The PDK used here is IHP SG13G2 with a modified .lib file: the timing, capacitance and power values were changed, while the .lef, .gds and wire RC files are unchanged. All results below are for the modified .lib, and differ from what the original PDK gives.

**src/rtl/obi_core_port_arbiter.sv**
```systemverilog
// obi_core_port_arbiter
// Shares one OBI slave port between the instruction master (M0) and the data
// master (M1). The address phase is arbitrated round-robin (or fixed priority
// to M1), with the selection locked while a request waits for its grant.
// Accepted transactions are recorded in an in-order ID FIFO, and each response
// is routed back to the master at the FIFO head.
module obi_core_port_arbiter #(
    parameter int MAX_OUTSTANDING = 2,
    parameter bit FIXED_PRIO      = 1'b0
) (
    input  logic             clk_i,
    input  logic             rst_i,
    input  logic [1:0]       m_req_i,
    input  logic [1:0][31:0] m_addr_i,
    input  logic [1:0]       m_we_i,
    input  logic [1:0][3:0]  m_be_i,
    input  logic [1:0][31:0] m_wdata_i,
    output logic [1:0]       m_gnt_o,
    output logic [1:0]       m_rvalid_o,
    output logic [31:0]      m_rdata_o,
    output logic             s_req_o,
    output logic [31:0]      s_addr_o,
    output logic             s_we_o,
    output logic [3:0]       s_be_o,
    output logic [31:0]      s_wdata_o,
    input  logic             s_gnt_i,
    input  logic             s_rvalid_i,
    input  logic [31:0]      s_rdata_i,
    output logic [3:0]       outstanding_o,
    output logic             rvalid_err_o
);

    localparam int PTR_W = (MAX_OUTSTANDING > 1) ? $clog2(MAX_OUTSTANDING) : 1;
    localparam logic [PTR_W-1:0] PTR_LAST = PTR_W'(MAX_OUTSTANDING - 1);
    localparam logic [3:0] CNT_FULL = 4'(MAX_OUTSTANDING);

    // Arbitration state
    logic             lock_q;
    logic             locked_sel_q;
    logic             last_winner_q;

    // In-order ID FIFO: one bit per entry naming the issuing master
    logic             fifo_mem [MAX_OUTSTANDING];
    logic [PTR_W-1:0] rd_ptr_q;
    logic [PTR_W-1:0] wr_ptr_q;
    logic [3:0]       count_q;
    logic             err_q;

    logic sel;
    logic fifo_full;
    logic fifo_empty;
    logic handshake;
    logic pop;
    logic head;

    function automatic logic [PTR_W-1:0] ptr_inc(input logic [PTR_W-1:0] p);
        return (p == PTR_LAST) ? '0 : p + 1'b1;
    endfunction

    assign fifo_full  = (count_q == CNT_FULL);
    assign fifo_empty = (count_q == 4'd0);
    assign head       = fifo_mem[rd_ptr_q];

    // Pick the master that owns the address phase this cycle
    always_comb begin
        sel = ~last_winner_q;
        if (lock_q) begin
            sel = locked_sel_q;
        end else if (m_req_i == 2'b01) begin
            sel = 1'b0;
        end else if (m_req_i == 2'b10) begin
            sel = 1'b1;
        end else if (m_req_i == 2'b11) begin
            sel = FIXED_PRIO ? 1'b1 : ~last_winner_q;
        end
    end

    // Address phase, grant routing and response routing (all combinational)
    always_comb begin
        s_req_o    = ~rst_i & m_req_i[sel] & ~fifo_full;
        s_addr_o   = m_addr_i[sel];
        s_we_o     = m_we_i[sel];
        s_be_o     = m_be_i[sel];
        s_wdata_o  = m_wdata_i[sel];
        handshake  = s_req_o & s_gnt_i;
        pop        = ~rst_i & s_rvalid_i & ~fifo_empty;
        m_gnt_o    = 2'b00;
        m_gnt_o[sel] = handshake;
        m_rvalid_o = 2'b00;
        m_rvalid_o[head] = pop;
        m_rdata_o  = s_rdata_i;
    end

    // Lock and round-robin history; a full FIFO freezes the lock as it stands
    always_ff @(posedge clk_i) begin
        if (rst_i) begin
            lock_q        <= 1'b0;
            locked_sel_q  <= 1'b0;
            last_winner_q <= 1'b1;
        end else if (handshake) begin
            lock_q        <= 1'b0;
            last_winner_q <= sel;
        end else if (!fifo_full) begin
            if (s_req_o) begin
                lock_q       <= 1'b1;
                locked_sel_q <= sel;
            end else if (lock_q) begin
                // Locked master withdrew its request: release the lock
                lock_q <= 1'b0;
            end
        end
    end

    // ID FIFO pointers, occupancy and the sticky stray-rvalid flag
    always_ff @(posedge clk_i) begin
        if (rst_i) begin
            rd_ptr_q <= '0;
            wr_ptr_q <= '0;
            count_q  <= 4'd0;
            err_q    <= 1'b0;
        end else begin
            if (pop) begin
                rd_ptr_q <= ptr_inc(rd_ptr_q);
            end
            if (handshake) begin
                wr_ptr_q <= ptr_inc(wr_ptr_q);
            end
            count_q <= count_q + {3'b000, handshake} - {3'b000, pop};
            if (s_rvalid_i && fifo_empty) begin
                err_q <= 1'b1;
            end
        end
    end

    // ID storage holds data only, so it carries no reset
    always_ff @(posedge clk_i) begin
        if (handshake) begin
            fifo_mem[wr_ptr_q] <= sel;
        end
    end

    assign outstanding_o = count_q;
    assign rvalid_err_o  = err_q;

endmodule

```
**config.mk**
```make
export PLATFORM = ihp-sg13g2
export DESIGN_NAME = obi_core_port_arbiter
export DESIGN_NICKNAME = d
export VERILOG_FILES = /design/src/rtl/obi_core_port_arbiter.sv
export SDC_FILE = /design/constraint.sdc
export NUM_CORES = 1
export LEC_CHECK = 0
export BUFFER_PORTS_ARGS = -buffer_cell sg13g2_buf_2
export CORE_UTILIZATION = 31
export DETAILED_ROUTE_END_ITERATION = 8
export GPL_ROUTABILITY_DRIVEN = 0
export LIB_FILES = /design/modified/sg13g2_stdcell_typ_1p20V_25C.lib
export PLACE_DENSITY = 0.78
export SYNTH_ARGS = -nofsm -noshare
export SYNTH_HDL_FRONTEND = slang
export SYNTH_SLANG_ARGS = --single-unit
```
**constraint.sdc**
```tcl
create_clock -name clk_i -period 3.1 [get_ports clk_i]
set_input_delay 0.465 -clock clk_i [delete_from_list [all_inputs] [get_ports clk_i]]
set_output_delay 0.465 -clock clk_i [all_outputs]
set_load 0.01 [all_outputs]
```
**ihp-sg13g2_excerpts/config.mk**
```make
# Some lines of ihp-sg13g2/config.mk
# A value set with ?= is a default, which the design's own settings replace.
export DONT_USE_CELLS += \
sg13g2_lgcp_1 \
sg13g2_sighold \
sg13g2_slgcp_1 \
sg13g2_dfrbp_2
export CORE_MARGIN ?= 17.5
export PLACE_DENSITY ?= 0.65
export MIN_ROUTING_LAYER    ?= Metal2
export MAX_ROUTING_LAYER    ?= Metal5
```
**ihp-sg13g2_excerpts/tech.lef**
```lef
# Some lines of ihp-sg13g2/lef/sg13g2_tech.lef
LAYER Metal2
  TYPE ROUTING ;
  DIRECTION VERTICAL ;
  PITCH 0.48 ;
  WIDTH 0.20 ;
END Metal2
LAYER Metal3
  TYPE ROUTING ;
  DIRECTION HORIZONTAL ;
  PITCH 0.42 ;
  WIDTH 0.20 ;
END Metal3
LAYER Metal4
  TYPE ROUTING ;
  DIRECTION VERTICAL ;
  PITCH 0.48 ;
  WIDTH 0.20 ;
END Metal4
LAYER Metal5
  TYPE ROUTING ;
  DIRECTION HORIZONTAL ;
  PITCH 0.42 ;
  WIDTH 0.20 ;
END Metal5
# Some lines of ihp-sg13g2/lef/sg13g2_stdcell.lef
SITE CoreSite
  CLASS CORE ;
  SIZE 0.48 BY 3.78 ;
END CoreSite
```
**ihp-sg13g2_excerpts/setRC.tcl**
```tcl
# Some lines of ihp-sg13g2/setRC.tcl
# Resistance in kohm and capacitance in pF, per um of wire. Final timing uses extracted values instead.
set_layer_rc -layer Metal2 -resistance 2.53519E-03 -capacitance 1.69121E-04
set_layer_rc -layer Metal3 -resistance 1.54329E-03 -capacitance 1.82832E-04
set_layer_rc -layer Metal4 -resistance 6.31424E-04 -capacitance 1.66454E-04
set_layer_rc -layer Metal5 -resistance 6.84051E-04 -capacitance 8.57431E-05
set_wire_rc -signal -resistance 2.07259E-03 -capacitance 1.73072E-04
set_wire_rc -clock -resistance 2.48603E-03 -capacitance 1.44812E-04
```
**ihp-sg13g2_excerpts/modified/cells.lib**
```liberty
/* Modified .lib (not the original IHP SG13G2 values) */
/* Excerpt of the modified library that the flow read. Cells: for some kinds of gate, the type with
   the most total area after synthesis of the first run. Some cells of the worst setup path after
   layout of the first run are included. Some of that path's arcs have their delay table, with only
   the index points near the path's slews and loads. Where several tables fit an arc's edges, the
   slowest sets its delay; tables that set no delay on this path are left out. The other tables are
   samples, cut to their first index points. Other cells, attributes and tables are omitted. */
/* /design/modified/sg13g2_stdcell_typ_1p20V_25C.lib (modified) */
library (sg13g2_stdcell_typ_1p20V_25C) {
  delay_model : table_lookup;
  capacitive_load_unit (1,pf);
  leakage_power_unit : "1pW";
  time_unit : "1ns";
  voltage_unit : "1V";
  input_threshold_pct_fall : 50;
  input_threshold_pct_rise : 50;
  nom_voltage : 1.2;
  output_threshold_pct_fall : 50;
  output_threshold_pct_rise : 50;
  slew_lower_threshold_pct_fall : 20;
  slew_lower_threshold_pct_rise : 20;
  slew_upper_threshold_pct_fall : 80;
  slew_upper_threshold_pct_rise : 80;
  power_lut_template (POWER_7x7ds1) {
    variable_1 : input_transition_time;
    variable_2 : total_output_net_capacitance;
  }
  lu_table_template (TIMING_DELAY_7x7ds1) {
    variable_1 : input_net_transition;
    variable_2 : total_output_net_capacitance;
  }
  power_lut_template (passive_POWER_7x1ds1) {
    variable_1 : input_transition_time;
  }
  cell (sg13g2_a21oi_1) {
    area : 9.072;
    cell_leakage_power : 114.477;
    pin (Y) {
      direction : "output";
      function : "!((A1*A2)+B1)";
      timing () {
        related_pin : "A1";
        timing_sense : negative_unate;
        timing_type : combinational;
        cell_rise (TIMING_DELAY_7x7ds1) {
          index_1 ("0.0186, 0.0966");
          index_2 ("0.001, 0.0234");
          values ( \
            "0.0675507, 0.257332", \
            "0.104613, 0.304073" \
          );
        }
      }
    }
    pin (A1) {
      direction : "input";
      capacitance : 0.0029235;
    }
    pin (A2) {
      direction : "input";
      capacitance : 0.00295801;
    }
    pin (B1) {
      direction : "input";
      capacitance : 0.00279194;
    }
  }
  cell (sg13g2_and2_1) {
    area : 9.072;
    cell_leakage_power : 147.243;
    pin (X) {
      direction : "output";
      function : "(A*B)";
      timing () {
        related_pin : "A";
        timing_sense : positive_unate;
        timing_type : combinational;
        cell_rise (TIMING_DELAY_7x7ds1) {
          index_1 ("0.0186, 0.0966");
          index_2 ("0.001, 0.0234");
          values ( \
            "0.0742532, 0.151292", \
            "0.110306, 0.188434" \
          );
        }
      }
    }
    pin (A) {
      direction : "input";
      capacitance : 0.0032799;
    }
    pin (B) {
      direction : "input";
      capacitance : 0.00327159;
    }
  }
  cell (sg13g2_buf_1) {
    area : 7.2576;
    cell_leakage_power : 95.9758;
    pin (X) {
      direction : "output";
      function : "A";
      timing () {
        related_pin : "A";
        timing_sense : positive_unate;
        timing_type : combinational;
        cell_rise (TIMING_DELAY_7x7ds1) {
          index_1 ("0.0186, 0.0966, 0.174");
          index_2 ("0.001, 0.0234, 0.039");
          values ( \
            "0.055168, 0.128, 0.176369", \
            "0.0921015, 0.165643, 0.214091", \
            "0.115205, 0.189565, 0.237921" \
          );
        }
      }
      internal_power () {
        related_pin : "A";
        rise_power (POWER_7x7ds1) {
          index_1 ("0.0186, 0.0966");
          index_2 ("0.001, 0.0234, 0.039");
          values ( \
            "0.00285721, 0.00306221, 0.00305695", \
            "0.00272152, 0.00288955, 0.00292795" \
          );
        }
      }
    }
    pin (A) {
      direction : "input";
      capacitance : 0.00298767;
    }
  }
  cell (sg13g2_buf_2) {
    area : 9.072;
    pin (X) {
      direction : "output";
      function : "A";
      timing () {
        related_pin : "A";
        timing_sense : positive_unate;
        timing_type : combinational;
        cell_rise (TIMING_DELAY_7x7ds1) {
          index_1 ("0.0966, 0.174, 0.3294");
          index_2 ("0.001, 0.0468");
          values ( \
            "0.103794, 0.182843", \
            "0.130684, 0.211376", \
            "0.169599, 0.254986" \
          );
        }
      }
    }
    pin (A) {
      direction : "input";
      capacitance : 0.00345742;
    }
  }
  cell (sg13g2_dfrbpq_1) {
    area : 48.9888;
    cell_leakage_power : 566.673;
    pin (Q) {
      direction : "output";
      function : "IQ";
      timing () {
        related_pin : "CLK";
        timing_sense : non_unate;
        timing_type : rising_edge;
        cell_rise (TIMING_DELAY_7x7ds1) {
          index_1 ("0.0186, 0.0966, 0.174");
          index_2 ("0.001, 0.0234, 0.039");
          values ( \
            "0.164128, 0.232634, 0.278116", \
            "0.203577, 0.272687, 0.318291", \
            "0.23053, 0.299513, 0.345105" \
          );
        }
      }
    }
    pin (CLK) {
      direction : "input";
      capacitance : 0.00357289;
      internal_power () {
        rise_power (passive_POWER_7x1ds1) {
          index_1 ("0.0186, 0.0966, 0.174");
          values ( \
            "0.00684902, 0.00660951, 0.00662588" \
          );
        }
      }
    }
    pin (D) {
      direction : "input";
      capacitance : 0.00183131;
    }
    pin (RESET_B) {
      direction : "input";
      capacitance : 0.00656179;
    }
    ff (IQ,IQN) {
      clear : "RESET_B'";
      clocked_on : "CLK";
      next_state : "D";
    }
  }
  cell (sg13g2_inv_1) {
    area : 5.4432;
    cell_leakage_power : 43.4722;
    pin (Y) {
      direction : "output";
      function : "!(A)";
      timing () {
        related_pin : "A";
        timing_sense : negative_unate;
        timing_type : combinational;
        cell_rise (TIMING_DELAY_7x7ds1) {
          index_1 ("0.0186, 0.0966");
          index_2 ("0.001, 0.0234");
          values ( \
            "0.0269398, 0.111215", \
            "0.0521818, 0.166866" \
          );
        }
      }
    }
    pin (A) {
      direction : "input";
      capacitance : 0.00358431;
    }
  }
  cell (sg13g2_mux2_1) {
    area : 18.144;
    cell_leakage_power : 211.852;
    pin (X) {
      direction : "output";
      function : "(!S*A0)+(S*A1)";
      timing () {
        related_pin : "S";
        timing_sense : negative_unate;
        timing_type : combinational;
        when : "(A0 * !A1)";
        cell_fall (TIMING_DELAY_7x7ds1) {
          index_1 ("0.0186, 0.0966, 0.174");
          index_2 ("0.001, 0.0234");
          values ( \
            "0.177417, 0.261996", \
            "0.22015, 0.304636", \
            "0.24738, 0.331716" \
          );
        }
      }
      internal_power () {
        related_pin : "S";
        rise_power (POWER_7x7ds1) {
          index_1 ("0.0186, 0.0966, 0.174");
          index_2 ("0.001, 0.0234, 0.039");
          values ( \
            "0.00789679, 0.00822791, 0.00825184", \
            "0.00781732, 0.00813166, 0.00818246", \
            "0.00779018, 0.00804292, 0.00809651" \
          );
        }
      }
    }
    pin (A0) {
      direction : "input";
      capacitance : 0.00314202;
    }
    pin (A1) {
      direction : "input";
      capacitance : 0.00325961;
    }
    pin (S) {
      direction : "input";
      capacitance : 0.00570685;
    }
  }
  cell (sg13g2_nand2b_1) {
    area : 9.072;
    cell_leakage_power : 100.322;
    pin (Y) {
      direction : "output";
      function : "!(!A_N*B)";
      timing () {
        related_pin : "A_N";
        timing_sense : positive_unate;
        timing_type : combinational;
        cell_fall (TIMING_DELAY_7x7ds1) {
          index_1 ("0.0186, 0.0966");
          index_2 ("0.001, 0.0234, 0.039");
          values ( \
            "0.100867, 0.255484, 0.358652", \
            "0.152722, 0.308294, 0.411709" \
          );
        }
      }
    }
    pin (A_N) {
      direction : "input";
      capacitance : 0.00224218;
    }
    pin (B) {
      direction : "input";
      capacitance : 0.00302537;
    }
  }
  cell (sg13g2_nor2_1) {
    area : 7.2576;
    cell_leakage_power : 80.4358;
    pin (Y) {
      direction : "output";
      function : "!(A+B)";
      timing () {
        related_pin : "A";
        timing_sense : negative_unate;
        timing_type : combinational;
        cell_rise (TIMING_DELAY_7x7ds1) {
          index_1 ("0.0186, 0.0966, 0.174");
          index_2 ("0.001, 0.0234");
          values ( \
            "0.0457232, 0.18848", \
            "0.0715156, 0.222404", \
            "0.0855301, 0.252004" \
          );
        }
      }
    }
    pin (A) {
      direction : "input";
      capacitance : 0.00361841;
    }
    pin (B) {
      direction : "input";
      capacitance : 0.00347368;
    }
  }
  cell (sg13g2_o21ai_1) {
    area : 9.072;
    cell_leakage_power : 102.578;
    pin (Y) {
      direction : "output";
      function : "!((A1+A2)*B1)";
      timing () {
        related_pin : "B1";
        timing_sense : negative_unate;
        timing_type : combinational;
        when : "(!A1 * A2)";
        cell_rise (TIMING_DELAY_7x7ds1) {
          index_1 ("0.0186, 0.0966");
          index_2 ("0.001, 0.0234");
          values ( \
            "0.0319778, 0.126713", \
            "0.0609902, 0.179652" \
          );
        }
      }
    }
    pin (A1) {
      direction : "input";
      capacitance : 0.00323669;
    }
    pin (A2) {
      direction : "input";
      capacitance : 0.00320698;
    }
    pin (B1) {
      direction : "input";
      capacitance : 0.00308124;
    }
  }
  cell (sg13g2_or2_1) {
    area : 9.072;
    cell_leakage_power : 106.852;
    pin (X) {
      direction : "output";
      function : "(A+B)";
      timing () {
        related_pin : "A";
        timing_sense : positive_unate;
        timing_type : combinational;
        cell_rise (TIMING_DELAY_7x7ds1) {
          index_1 ("0.0186, 0.0966");
          index_2 ("0.001, 0.0234, 0.039");
          values ( \
            "0.0992054, 0.21532, 0.291762", \
            "0.164614, 0.281649, 0.358185" \
          );
        }
      }
    }
    pin (A) {
      direction : "input";
      capacitance : 0.00303656;
    }
    pin (B) {
      direction : "input";
      capacitance : 0.00282546;
    }
  }
  cell (sg13g2_tiehi) {
    area : 7.2576;
    cell_leakage_power : 55.1628;
    pin (L_HI) {
      direction : "output";
      function : "1";
    }
  }
  cell (sg13g2_xnor2_1) {
    area : 14.5152;
    cell_leakage_power : 175.29;
    pin (Y) {
      direction : "output";
      function : "!(A^B)";
      timing () {
        related_pin : "A";
        timing_sense : non_unate;
        timing_type : combinational;
        cell_rise (TIMING_DELAY_7x7ds1) {
          index_1 ("0.0186, 0.0966");
          index_2 ("0.001, 0.0234");
          values ( \
            "0.0935613, 0.320634", \
            "0.140933, 0.375963" \
          );
        }
      }
    }
    pin (A) {
      direction : "input";
      capacitance : 0.00663371;
    }
    pin (B) {
      direction : "input";
      capacitance : 0.00600421;
    }
  }
}
```
Results with the modified .lib:
# Cells and area after synthesis of the first run, for the excerpt's cell types
[synth_cells_by_type] cell="mux2_1" n=75 area_um2=1360.8
[synth_cells_by_type] cell="dfrbpq_1" n=13 area_um2=636.9
[synth_cells_by_type] cell="buf_1" n=32 area_um2=232.2
[synth_cells_by_type] cell="buf_2" n=8 area_um2=72.6
[synth_cells_by_type] cell="nor2_1" n=9 area_um2=65.3
[synth_cells_by_type] cell="xnor2_1" n=4 area_um2=58.1
[synth_cells_by_type] cell="nand2b_1" n=6 area_um2=54.4
[synth_cells_by_type] cell="o21ai_1" n=5 area_um2=45.4
[synth_cells_by_type] cell="and2_1" n=4 area_um2=36.3
[synth_cells_by_type] cell="inv_1" n=6 area_um2=32.7
[synth_cells_by_type] cell="a21oi_1" n=3 area_um2=27.2
[synth_cells_by_type] cell="or2_1" n=2 area_um2=18.1
[synth_cells_by_type] cell="tiehi" n=1 area_um2=7.3
[synth_cells_by_type] cell="other types (12)" n=27 area_um2=290.3
[synth_cells_by_type] cell="all cells" n=195 area_um2=2937.5

# Cell delays on the worst setup path of the routed design of the first run
# Loads are pin plus wire capacitance. Wire resistance can move a delay away from a plain table lookup.
[layout_path_start] path_kind="input to output" port_arrival_ns=0.4650
[layout_path_arcs] cell="buf_2" pins="A->X" edges="fall->fall" input_wire_delay_ns=0.0001 in_slew_ns=0.0001 output_load_pF=0.0136 cell_delay_ns=0.0769 out_arrival_ns=0.5419
[layout_path_arcs] cell="nand2b_1" pins="A_N->Y" edges="fall->fall" input_wire_delay_ns=0.0001 in_slew_ns=0.0359 output_load_pF=0.0035 cell_delay_ns=0.1299 out_arrival_ns=0.6720
[layout_path_arcs] cell="o21ai_1" pins="B1->Y" edges="fall->rise" input_wire_delay_ns=0.0000 in_slew_ns=0.0598 output_load_pF=0.0045 cell_delay_ns=0.0642 out_arrival_ns=0.7362
[layout_path_arcs] cell="mux2_2" pins="A1->X" edges="rise->rise" input_wire_delay_ns=0.0000 in_slew_ns=0.0991 output_load_pF=0.0436 cell_delay_ns=0.2557 out_arrival_ns=0.9919
[layout_path_arcs] cell="buf_2" pins="A->X" edges="rise->rise" input_wire_delay_ns=0.0005 in_slew_ns=0.1376 output_load_pF=0.0373 cell_delay_ns=0.1811 out_arrival_ns=1.1735
[layout_path_arcs] cell="buf_1" pins="A->X" edges="rise->rise" input_wire_delay_ns=0.0004 in_slew_ns=0.0964 output_load_pF=0.0320 cell_delay_ns=0.1922 out_arrival_ns=1.3661
[layout_path_arcs] cell="buf_2" pins="A->X" edges="rise->rise" input_wire_delay_ns=0.0002 in_slew_ns=0.1514 output_load_pF=0.0411 cell_delay_ns=0.1927 out_arrival_ns=1.5590
[layout_path_arcs] cell="mux2_1" pins="S->X" edges="rise->fall" input_wire_delay_ns=0.0006 in_slew_ns=0.1047 output_load_pF=0.0062 cell_delay_ns=0.2425 out_arrival_ns=1.8020
[layout_path_arcs] cell="buf_2" pins="A->X" edges="fall->fall" input_wire_delay_ns=0.0001 in_slew_ns=0.0546 output_load_pF=0.0139 cell_delay_ns=0.1057 out_arrival_ns=1.9077
[layout_path_end] arrival_ns=1.9079 t_required_ns=2.6350 setup_slack_ns=0.7271

Results with the modified .lib:
==> flow_summary_export.csv, run 1 <==
group,metric,value,unit
status,status,"finished clean",
logic_synthesis,avgSynthCellArea,15.1,µm²
die,chipWidth,132,µm
sta,drv_fanout,0,
place,placed_area,0.00482,mm²
logic_synthesis,ys_types,25,
logic_synthesis,syn_area,0.00294,mm²
logic_synthesis,syn_inst,195,
clock_network,cts_resized,0,
routing,vias,2072,
die,tap_cells,0,
finish,stdcell_count,407,
hold_path,hold_depth,2,
finish,stdcell_area,0.00487,mm²
clock_network,cts_tree,"done",
die,die_h,132,µm
critical_path,reg2reg_from,"locked_sel_q",
sta,setup_viol,0,
clock_network,clkSlewWorstSetupHoldPaths,60,ps
routing,wirelength,12800,µm
die,core_area,0.00916,mm²
critical_path,critPathLaunchType,"input port",
finish,multiInputGateArea,0.00193,mm²
sta,hold_violations,0,
clock_network,root_buffer,"buf_4",
place,place.port_buffers,222,
die,rows,25,
place,hpwl,11800,µm
routing,viasPerCell,5.09,
finish,regArea,637,µm²
routing,dr_wl_metal3,5820,µm
die,start_util,32.1,%
routing,drc,0,
logic_synthesis,ys.flop_type,"dfrbpq_1",
critical_path,ff2ff_setup_slack,1630,ps
routing,drt-initial-drc-count,140,
grt,grt_pass1_vias,2067,
hold_path,min_from,"rvalid_err_o",
sta,tns,0,ps
sta,min_period,2370,ps
routing,top_layer,"Metal4",
finish,syn_to_final_growth,65.9,%
routing,dr_wl_metal4,275,µm
sta,fin_crit_sh,76.5,%
routing,first_pass_iters,4,
critical_path,reg2reg_to,"outstanding_o[1]",
sta,tightest_slew,342,ps
logic_synthesis,yosysWarnings,1,
clock_network,cts_hold_buffers,0,
clock_network,clock-sinks,13,
power,ir_drop,2.02,mV
finish,fillerInstances,551,
grt,grt_max_degree,9,
grt,grt_antenna_before_repair,0,
grt,groute.usage.overall,9.28,%
finish,layout_commonest_cell,"buf_2",
routing,postRouteAntennaNets,0,
routing,wl_metal2,6690,µm
finish,fin_nets,584,
grt,grt_pass1_wl,17500,µm
clock_network,clock_path_buffers,2,
critical_path,critPathRequiredTime,2630,ps
hold_path,holdCritPathClass,"reg -> reg",
finish,diodes,0,
clock_network,clk_latency,200,ps
finish,final_cell_mix,"224 x buf_2, 75 x mux2_1, 14 x buf_1",
job,maxCapViolCount,0,
power,power.total,0.000538,W
clock_network,cts_setup_buffers,0,
sta,fmax,421,MHz
clock_network,cts_inserted_buffers,3,
die,ioPinCount,287,
logic_synthesis,synth_seq_cells,13,
sta,maxSlewViolCount,0,
grt,grt_overflow,0,
sta,clock_skew,0.891,ps
sta,rsz0062_at_grt,"no",
die,die_area,0.0175,mm²
critical_path,critical_path_class,"in -> out",
hold_path,holdPathEnd,"rvalid_err_o",
critical_path,reg2regPathDepth,6,
critical_path,cp_max_fo,8,
power,pwr_density_cell,110,mW/mm²
critical_path,crit_path_end_kind,"output pin",
critical_path,arrival,1910,ps
power,p_leak,281,nW
logic_synthesis,seq_area_frac_synth,21.7,%
critical_path,startpoint,"m_req_i[0]",
sta,slew-limit-headroom,86.4,%
place,placedCellCount,403,
routing,wire_per_inst,31.4,µm
clock_network,htreeDepth,1,
finish,post_route_cells_drive_above_1_share,56.8,%
==> state kept, by name, indices dropped and copies added (netlist names), named ones only <==
signal         count
outstanding_o      4
fifo_mem           2
last_winner_q      1
lock_q             1
locked_sel_q       1
rd_ptr_q           1
rvalid_err_o       1
wr_ptr_q           1
==> power by group <==
group | internal [W] | switching (W)
clock | 0.0000185 | 0.0000408
sequential | 0.000160 | 0.0000125
combinational | 0.000145 | 0.000161
==> worst max path at each step <==
stage | end | slack [ps] | cells past startpoint
after floorplan | s_addr_o[0] | 1260 | 6
after global placement | s_addr_o[17] | 750 | 9
after detailed placement | s_wdata_o[14] | 700 | 9
after CTS | s_wdata_o[14] | 690 | 9
after global routing | s_addr_o[14] | 570 | 9
final | s_wdata_o[14] | 730 | 9
==> Yosys cell counts, types with 2 or more instances <==
master,instances,area share [%]
nand3_1,2,0.62
nand2b_1,6,1.9
nor3_1,6,1.9
or2_1,2,0.62
nor2b_1,4,1.2
nand3b_1,2,0.86
inv_1,6,1.1
and2_1,4,1.2
dfrbpq_1,13,22
mux2_1,75,46
xnor2_1,4,2.0
nand2_1,5,1.2
buf_2,8,2.5
buf_4,2,0.99
o21ai_1,5,1.5
a21oi_1,3,0.93
buf_1,32,7.9
nor2_1,9,2.2
==> kinds of logic (layout without fill, tap and decap cells) <==
logic type / count (synthesis) / count (layout) / share of synthesized area (%)
compound gates: 9 / 9 / 2.90
flops: 13 / 13 / 21.7
mux: 76 / 76 / 47.0
other cells: 1 / 13 / 0.247
simple gates: 44 / 44 / 13.7
xor+xnor: 4 / 4 / 1.98
buf+inv: 48 / 248 / 12.5
==> final cells by class <==
class / count / area share [%]
Tie cell: 13 / 1.94
Sequential cell: 13 / 13.1
Multi-Input combinational cell: 133 / 39.5
Clock buffer: 3 / 0.894
Clock inverter: 1 / 0.112
Inverter: 6 / 0.670
Timing Repair Buffer: 238 / 43.8
==> stage by stage <==
step / hold WS, ps / util [%] / setup slack (ps)
after CTS: 348 / 53.2 / 694
final: 349 / 53.2 / 727
after global placement: 318 / 52.7 / 752
after floorplan: 336 / - / 1260
after global routing: 368 / 53.2 / 572
after detailed placement: 331 / 52.7 / 696
==> metal layers <==
metal   vias to the layer above  global-route usage, %
Metal4                        0                  0.431
Metal2                      950                   23.2
Metal3                       57                   14.6
Metal5                        -                      0
Metal1                     1065                      -
==> worst max-delay path, cell delays in order <==
cell      delay (ps)
buf_2             80
nand2b_1         130
o21ai_1           60
mux2_2           260
buf_2            180
buf_1            190
buf_2            190
mux2_1           240
buf_2            110
Power figures use the tool's default switching activity.
==> run 2: changes to the inputs <==
--- a/config.mk
+++ b/config.mk
@@ -6,11 +6,11 @@
 export NUM_CORES = 1
 export LEC_CHECK = 0
 export BUFFER_PORTS_ARGS = -buffer_cell sg13g2_buf_2
-export CORE_UTILIZATION = 31
+export CORE_UTILIZATION = 29
 export DETAILED_ROUTE_END_ITERATION = 8
 export GPL_ROUTABILITY_DRIVEN = 0
 export LIB_FILES = /design/modified/sg13g2_stdcell_typ_1p20V_25C.lib
-export PLACE_DENSITY = 0.78
+export PLACE_DENSITY = 0.76
 export SYNTH_ARGS = -nofsm -noshare
 export SYNTH_HDL_FRONTEND = slang
 export SYNTH_SLANG_ARGS = --single-unit
==> constraint.sdc (replaced) <==
create_clock -name clk_i -period 2.14 [get_ports clk_i]
set_input_delay 0.321 -clock clk_i [delete_from_list [all_inputs] [get_ports clk_i]]
set_output_delay 0.321 -clock clk_i [all_outputs]
set_load 0.01 [all_outputs]
Results with the modified .lib:
==> run 2 against run 1 <==
  * Final cell count grew 0.25%
  * Combinational power up 44%
  * Core utilization down 3.5 points
  * Via count shrank 1.1%
  * Worst hold slack got worse by 5.1 ps
  * Register-to-register slack got worse by 1100 ps
  * Routed wire length shrank 1.6%
  * Design area rose by 0.52%
  * Largest cell class unchanged
==> flow_summary_export.csv, run 2 (synthesis gave the netlist of run 1 again) <==
group,metric,value,unit
sta,slew-limit-headroom,84.9,%
sta,hold_violations,0,
hold_path,holdPathEnd,"rvalid_err_o",
clock_network,cts_resized,0,
clock_network,clkSlewWorstSetupHoldPaths,60,ps
clock_network,clock-sinks,13,
clock_network,clock_path_buffers,2,
critical_path,critical_path_class,"in -> out",
hold_path,holdCritPathClass,"reg -> reg",
clock_network,cts_setup_buffers,0,
critical_path,reg2regPathDepth,6,
critical_path,critical-path-top-delay-family,"buffers and inverters",
grt,grt_antenna_before_repair,0,
sta,maxSlewViolCount,0,
place,place.port_buffers,222,
critical_path,path_cells,"buf_2, nand2b_1, o21ai_1, mux2_2, buf_8, buf_1, mux2_1, buf_2",
sta,rsz0062_at_grt,"no",
die,rows,26,
power,pwr_density_cell,159,mW/mm²
finish,final_cell_mix,"225 x buf_2, 75 x mux2_1, 13 x dfrbpq_1, 13 x tiehi, 13 x buf_1",
critical_path,reg2reg_to,"outstanding_o[1]",
place,placedCellCount,404,
sta,setup_viol,0,
finish,regArea,637,µm²
routing,wirelength,12600,µm
sta,fmax,506,MHz
critical_path,cp_max_fo,8,
grt,groute.usage.overall,8.30,%
power,power.internal,0.000470,W
finish,syn_to_final_growth,66.8,%
power,power.total,0.000781,W
grt,grt_max_degree,9,
critical_path,reg2reg_from,"locked_sel_q",
grt,grt_pass1_wl,16600,µm
power,p_switching,0.000311,W
die,start_util,29.8,%
finish,diodes,0,
finish,largest_reg_flops,4,
job,maxCapViolCount,0,
critical_path,critPathBufInv,4,
die,ioPinCount,287,
finish,fin_nets,585,
die,die_area,0.0184,mm²
power,seqPwrFrac,32.0,%
critical_path,critPathRequiredTime,1820,ps
finish,layout_commonest_cell,"buf_2",
routing,vias,2050,
grt,busiest_layer,"Metal2",
die,tap_cells,0,
clock_network,cts_tree,"done",
finish,post_route_cells_drive_above_1_share,57.1,%
finish,multiInputGateArea,0.00193,mm²
power,comb_power_share,56.6,%
critical_path,cpPeakStageDelay,290,ps
clock_network,cts_inserted_buffers,3,
die,die_h,136,µm
critical_path,ff2ff_setup_slack,540,ps
routing,viasPerCell,5.02,
power,ir_drop,1.39,mV
place,hpwl,11600,µm
critical_path,path_common_cell,"buf_2",
routing,drt-initial-drc-count,94,
critical_path,arrival,1650,ps
routing,wire_per_inst,30.8,µm
sta,clock_skew,2.91,ps
grt,use_metal3,12.7,%
sta,min_period,1970,ps
clock_network,cts_hold_buffers,0,
finish,stdcell_count,408,
clock_network,clk_latency,210,ps
grt,grt_pass1_vias,2120,
sta,tns,0,ps
grt,metal2_usage,20.4,%
grt,grt_use_metal4,1.13,%
hold_path,hold_depth,2,
finish,fillerInstances,589,
critical_path,crit_path_end_kind,"output pin",
routing,first_pass_iters,4,
clock_network,htreeDepth,1,
routing,postRouteAntennaNets,0,
grt,grt_overflow,0,
hold_path,min_from,"rvalid_err_o",
power,swShare,39.8,%
sta,drv_fanout,0,
clock_network,root_buffer,"buf_4",
critical_path,critPathLaunchType,"input port",
sta,tightest_slew,378,ps
critical_path,crit_slowest_cell,"mux2_1",
die,core_area,0.00986,mm²
routing,drc,0,
status,status,"finished clean",
power,pwr-share-clk,11.4,%
sta,fin_crit_sh,92.3,%
power,p_leak,323,nW
die,chipWidth,136,µm
-- run 2: changes by cell type in the layout (fill, tap and decap cells not counted), sizes merged --
cell and delta:
buf +1
-- run 2: cell type report --
class	instances	share of cell area (%)
timing repair buffer	239	44.1
multi-input combinational	133	39.3
sequential	13	13.0
tie	13	1.93
clock buffer	3	0.889
inverter	6	0.667
clock inverter	1	0.111
-- run 2: power by group through the flow --
stage / Sequential (W) / Clock, W / Combinational [W]
finish: 0.000250 / 0.0000890 / 0.000442
global route: 0.000253 / 0.000102 / 0.000481
CTS: 0.000250 / 0.0000910 / 0.000444
detailed placement: 0.000254 / 0 / 0.000442
global placement: 0.000252 / 0 / 0.000435
floorplan: 0.000250 / 0 / 0.000277
-- run 2: stage by stage --
| stage | utilization (%) | hold WS, ps | area, µm² | setup slack (ps) |
|---|---|---|---|---|
| 3_5_place_dp | 49.2 | 332 | 4850 | 164 |
| 4_1_cts | 49.7 | 351 | 4900 | 159 |
| 5_1_grt | 49.7 | 377 | 4900 | 43.6 |
| 2_1_floorplan | - | 336 | 3020 | 591 |
| 6_report | 49.7 | 344 | 4900 | 165 |
| 3_3_place_gp | 49.2 | 323 | 4850 | 190 |
-- run 2: how the worst max path moves through the flow --
stage | from | to | cells after the start
floorplan | m_req_i[0] | s_addr_o[0] | 6
global placement | m_req_i[0] | s_addr_o[5] | 8
detailed placement | m_req_i[0] | s_addr_o[30] | 8
CTS | m_req_i[0] | s_addr_o[30] | 8
global route | m_req_i[0] | s_addr_o[5] | 8
finish | m_req_i[0] | s_addr_o[17] | 8
-- run 2: per-layer routing --
metal   vias up  wire length [µm]
Metal3       64              5770
Metal5        -                 0
Metal4        0               488
Metal2      920              6320
Metal1     1066                 -
-- run 2: worst reg2reg max path, stage by stage, from the launching register on --
cell and delay, ps:
dfrbpq_1 220, mux2_1 220, o21ai_1 330, nor2_2 120
buf_1 180, mux2_1 220, mux2_1 200
==> run 3: changes to the inputs <==
--- a/config.mk
+++ b/config.mk
@@ -9,6 +9,7 @@
 export CORE_UTILIZATION = 29
 export DETAILED_ROUTE_END_ITERATION = 8
 export GPL_ROUTABILITY_DRIVEN = 0
+export GPL_TIMING_DRIVEN = 0
 export LIB_FILES = /design/modified/sg13g2_stdcell_typ_1p20V_25C.lib
 export PLACE_DENSITY = 0.76
 export SYNTH_ARGS = -nofsm -noshare
Results with the modified .lib:
==> run 3 against run 2 <==
  * Worst setup slack worse by 29 ps
  * First-iteration DRC count is 30% lower
  * Clock skew hardly changed
  * Sequential cell count unchanged
  * Core utilization is 5.9 points higher
  * Sequential share of layout area shrank 1.4 points
  * Sequential power about the same
  * Highest routed layer unchanged
  * Final cell count grew 16%
  * Combinational power grew 10%
  * Global-route usage rose by 1.7 points
  * Via count grew 11%
  * Critical path type unchanged
==> flow_summary_export.csv, run 3 (synthesis gave the netlist of run 1 again) <==
group,metric,value,unit
clock_network,htreeDepth,1,
sta,slew-limit-headroom,89.3,%
power,p_leak,293,nW
clock_network,cts_hold_buffers,0,
critical_path,critPathRequiredTime,1820,ps
clock_network,clk_latency,210,ps
critical_path,crit_path_end_kind,"output pin",
finish,stdcell_area,0.00548,mm²
finish,layout_commonest_cell,"buf_2",
sta,fin_ws,137,ps
finish,final_cell_mix,"264 x buf_2, 75 x mux2_1, 34 x buf_1",
routing,vias,2268,
routing,viasPerCell,4.78,
place,placedCellCount,470,
sta,min_period,2000,ps
routing,wirelength,15000,µm
place,hpwl,14000,µm
critical_path,reg2reg_to,"outstanding_o[1]",
critical_path,critPathLaunchType,"input port",
job,maxCapViolCount,0,
routing,postRouteAntennaNets,0,
sta,fmax,499,MHz
finish,diodes,0,
clock_network,cts_tree,"done",
hold_path,holdPathEnd,"rvalid_err_o",
clock_network,cts_setup_buffers,0,
grt,groute.usage.overall,10.0,%
die,die_area,0.0184,mm²
status,status,"finished clean",
die,rows,26,
critical_path,arrival,1680,ps
critical_path,reg2regPathDepth,5,
sta,rsz0062_at_grt,"no",
clock_network,clock_path_buffers,2,
place,place.port_buffers,254,
grt,grt_pass1_vias,2320,
hold_path,hold_depth,2,
critical_path,ff2ff_setup_slack,760,ps
die,core_area,0.00986,mm²
grt,grt_antenna_before_repair,0,
finish,stdcell_count,474,
sta,hold_violations,0,
sta,setup_viol,0,
die,start_util,29.8,%
power,pwr_density_cell,150,mW/mm²
sta,fin_crit_sh,93.6,%
finish,utilization,55.6,%
power,ir_drop,1.97,mV
sta,drv_fanout,0,
finish,fin_nets,651,
clock_network,clkSlewWorstSetupHoldPaths,60,ps
critical_path,cp_max_fo,8,
place,placed_area,0.00539,mm²
critical_path,reg2reg_from,"outstanding_o[1]",
die,tap_cells,0,
die,ioPinCount,287,
sta,clock_skew,2.80,ps
grt,grt_pass1_wl,19700,µm
clock_network,root_buffer,"buf_4",
hold_path,holdCritPathClass,"reg -> reg",
grt,grt_max_degree,9,
critical_path,critical_path_class,"in -> out",
finish,largest_reg_flops,4,
routing,drc,0,
sta,tightest_slew,268,ps
finish,post_route_cells_drive_above_1_share,58.6,%
finish,syn_to_final_growth,86.7,%
clock_network,cts_inserted_buffers,3,
routing,wire_per_inst,31.7,µm
grt,grt_overflow,0,
die,die_h,136,µm
die,chipWidth,136,µm
sta,maxSlewViolCount,0,
hold_path,min_from,"rvalid_err_o",
routing,first_pass_iters,4,
clock_network,clock-sinks,13,
place,dp_slack,-128,ps
routing,drt-initial-drc-count,66,
run 3: cell types whose count changed in the layout (fill, tap and decap cells not counted):
| cell | delta |
|---|---|
| buf_8 | -1 |
| buf_2 | +39 |
| buf_4 | +7 |
| buf_1 | +21 |
run 3: what timing repair did:
item	CTS	global route
gates resized for setup	6	6
hold endpoints to repair	0	0
setup endpoints to repair	47	22
run 3: worst max-delay path by stage:
| stage | startpoint | end | slack, ps | cells past startpoint |
|---|---|---|---|---|
| 5_1_grt | m_req_i[0] | s_wdata_o[20] | 9 | 10 |
| 3_5_place_dp | m_req_i[0] | s_addr_o[19] | -130 | 10 |
| 3_3_place_gp | m_req_i[0] | s_addr_o[26] | 300 | 8 |
| 6_report | m_req_i[0] | s_wdata_o[19] | 140 | 10 |
| 2_1_floorplan | m_req_i[0] | s_addr_o[0] | 590 | 6 |
| 4_1_cts | m_req_i[0] | s_wdata_o[20] | 20 | 10 |
run 3: area by class of cell:
cell class                      instances  area, µm²
Buffer                                 42        334
Clock buffer                            3       43.5
Clock inverter                          1       5.44
Fill cell                             582       4380
Inverter                                6       32.7
Multi-Input combinational cell        133       1930
Sequential cell                        13        637
Tie cell                               13       94.3
Timing Repair Buffer                  263       2410
run 3: worst max-delay path, stage by stage:
cell	delay [ps]
buf_2	80
nand2b_1	130
o21ai_1	60
mux2_2	180
buf_4	110
buf_2	140
buf_2	130
buf_2	160
mux2_1	250
buf_2	110
run 3: metrics by stage:
step / power, W / hold slack, ps / setup TNS, ps
finish: 0.000823 / 347 / 0
global route: 0.000884 / 373 / 0
CTS: 0.000826 / 361 / 0
floorplan: 0.000526 / 336 / 0
global placement: 0.000718 / 325 / 0
detailed placement: 0.000735 / 344 / -4370
run 3: where the power goes:
part           total (W)  internal [W]  switching (W)
logic           0.000486      0.000229       0.000256
clock network  0.0000874     0.0000268      0.0000604
registers       0.000250      0.000231      0.0000183
run 3: layer usage:
layer	vias to the layer above	wire length, µm	global-route usage (%)
Metal1	1199	-	-
Metal2	1033	7650	24.8
Metal3	36	7110	16.0
Metal4	0	271	0.435
Metal5	-	0	0
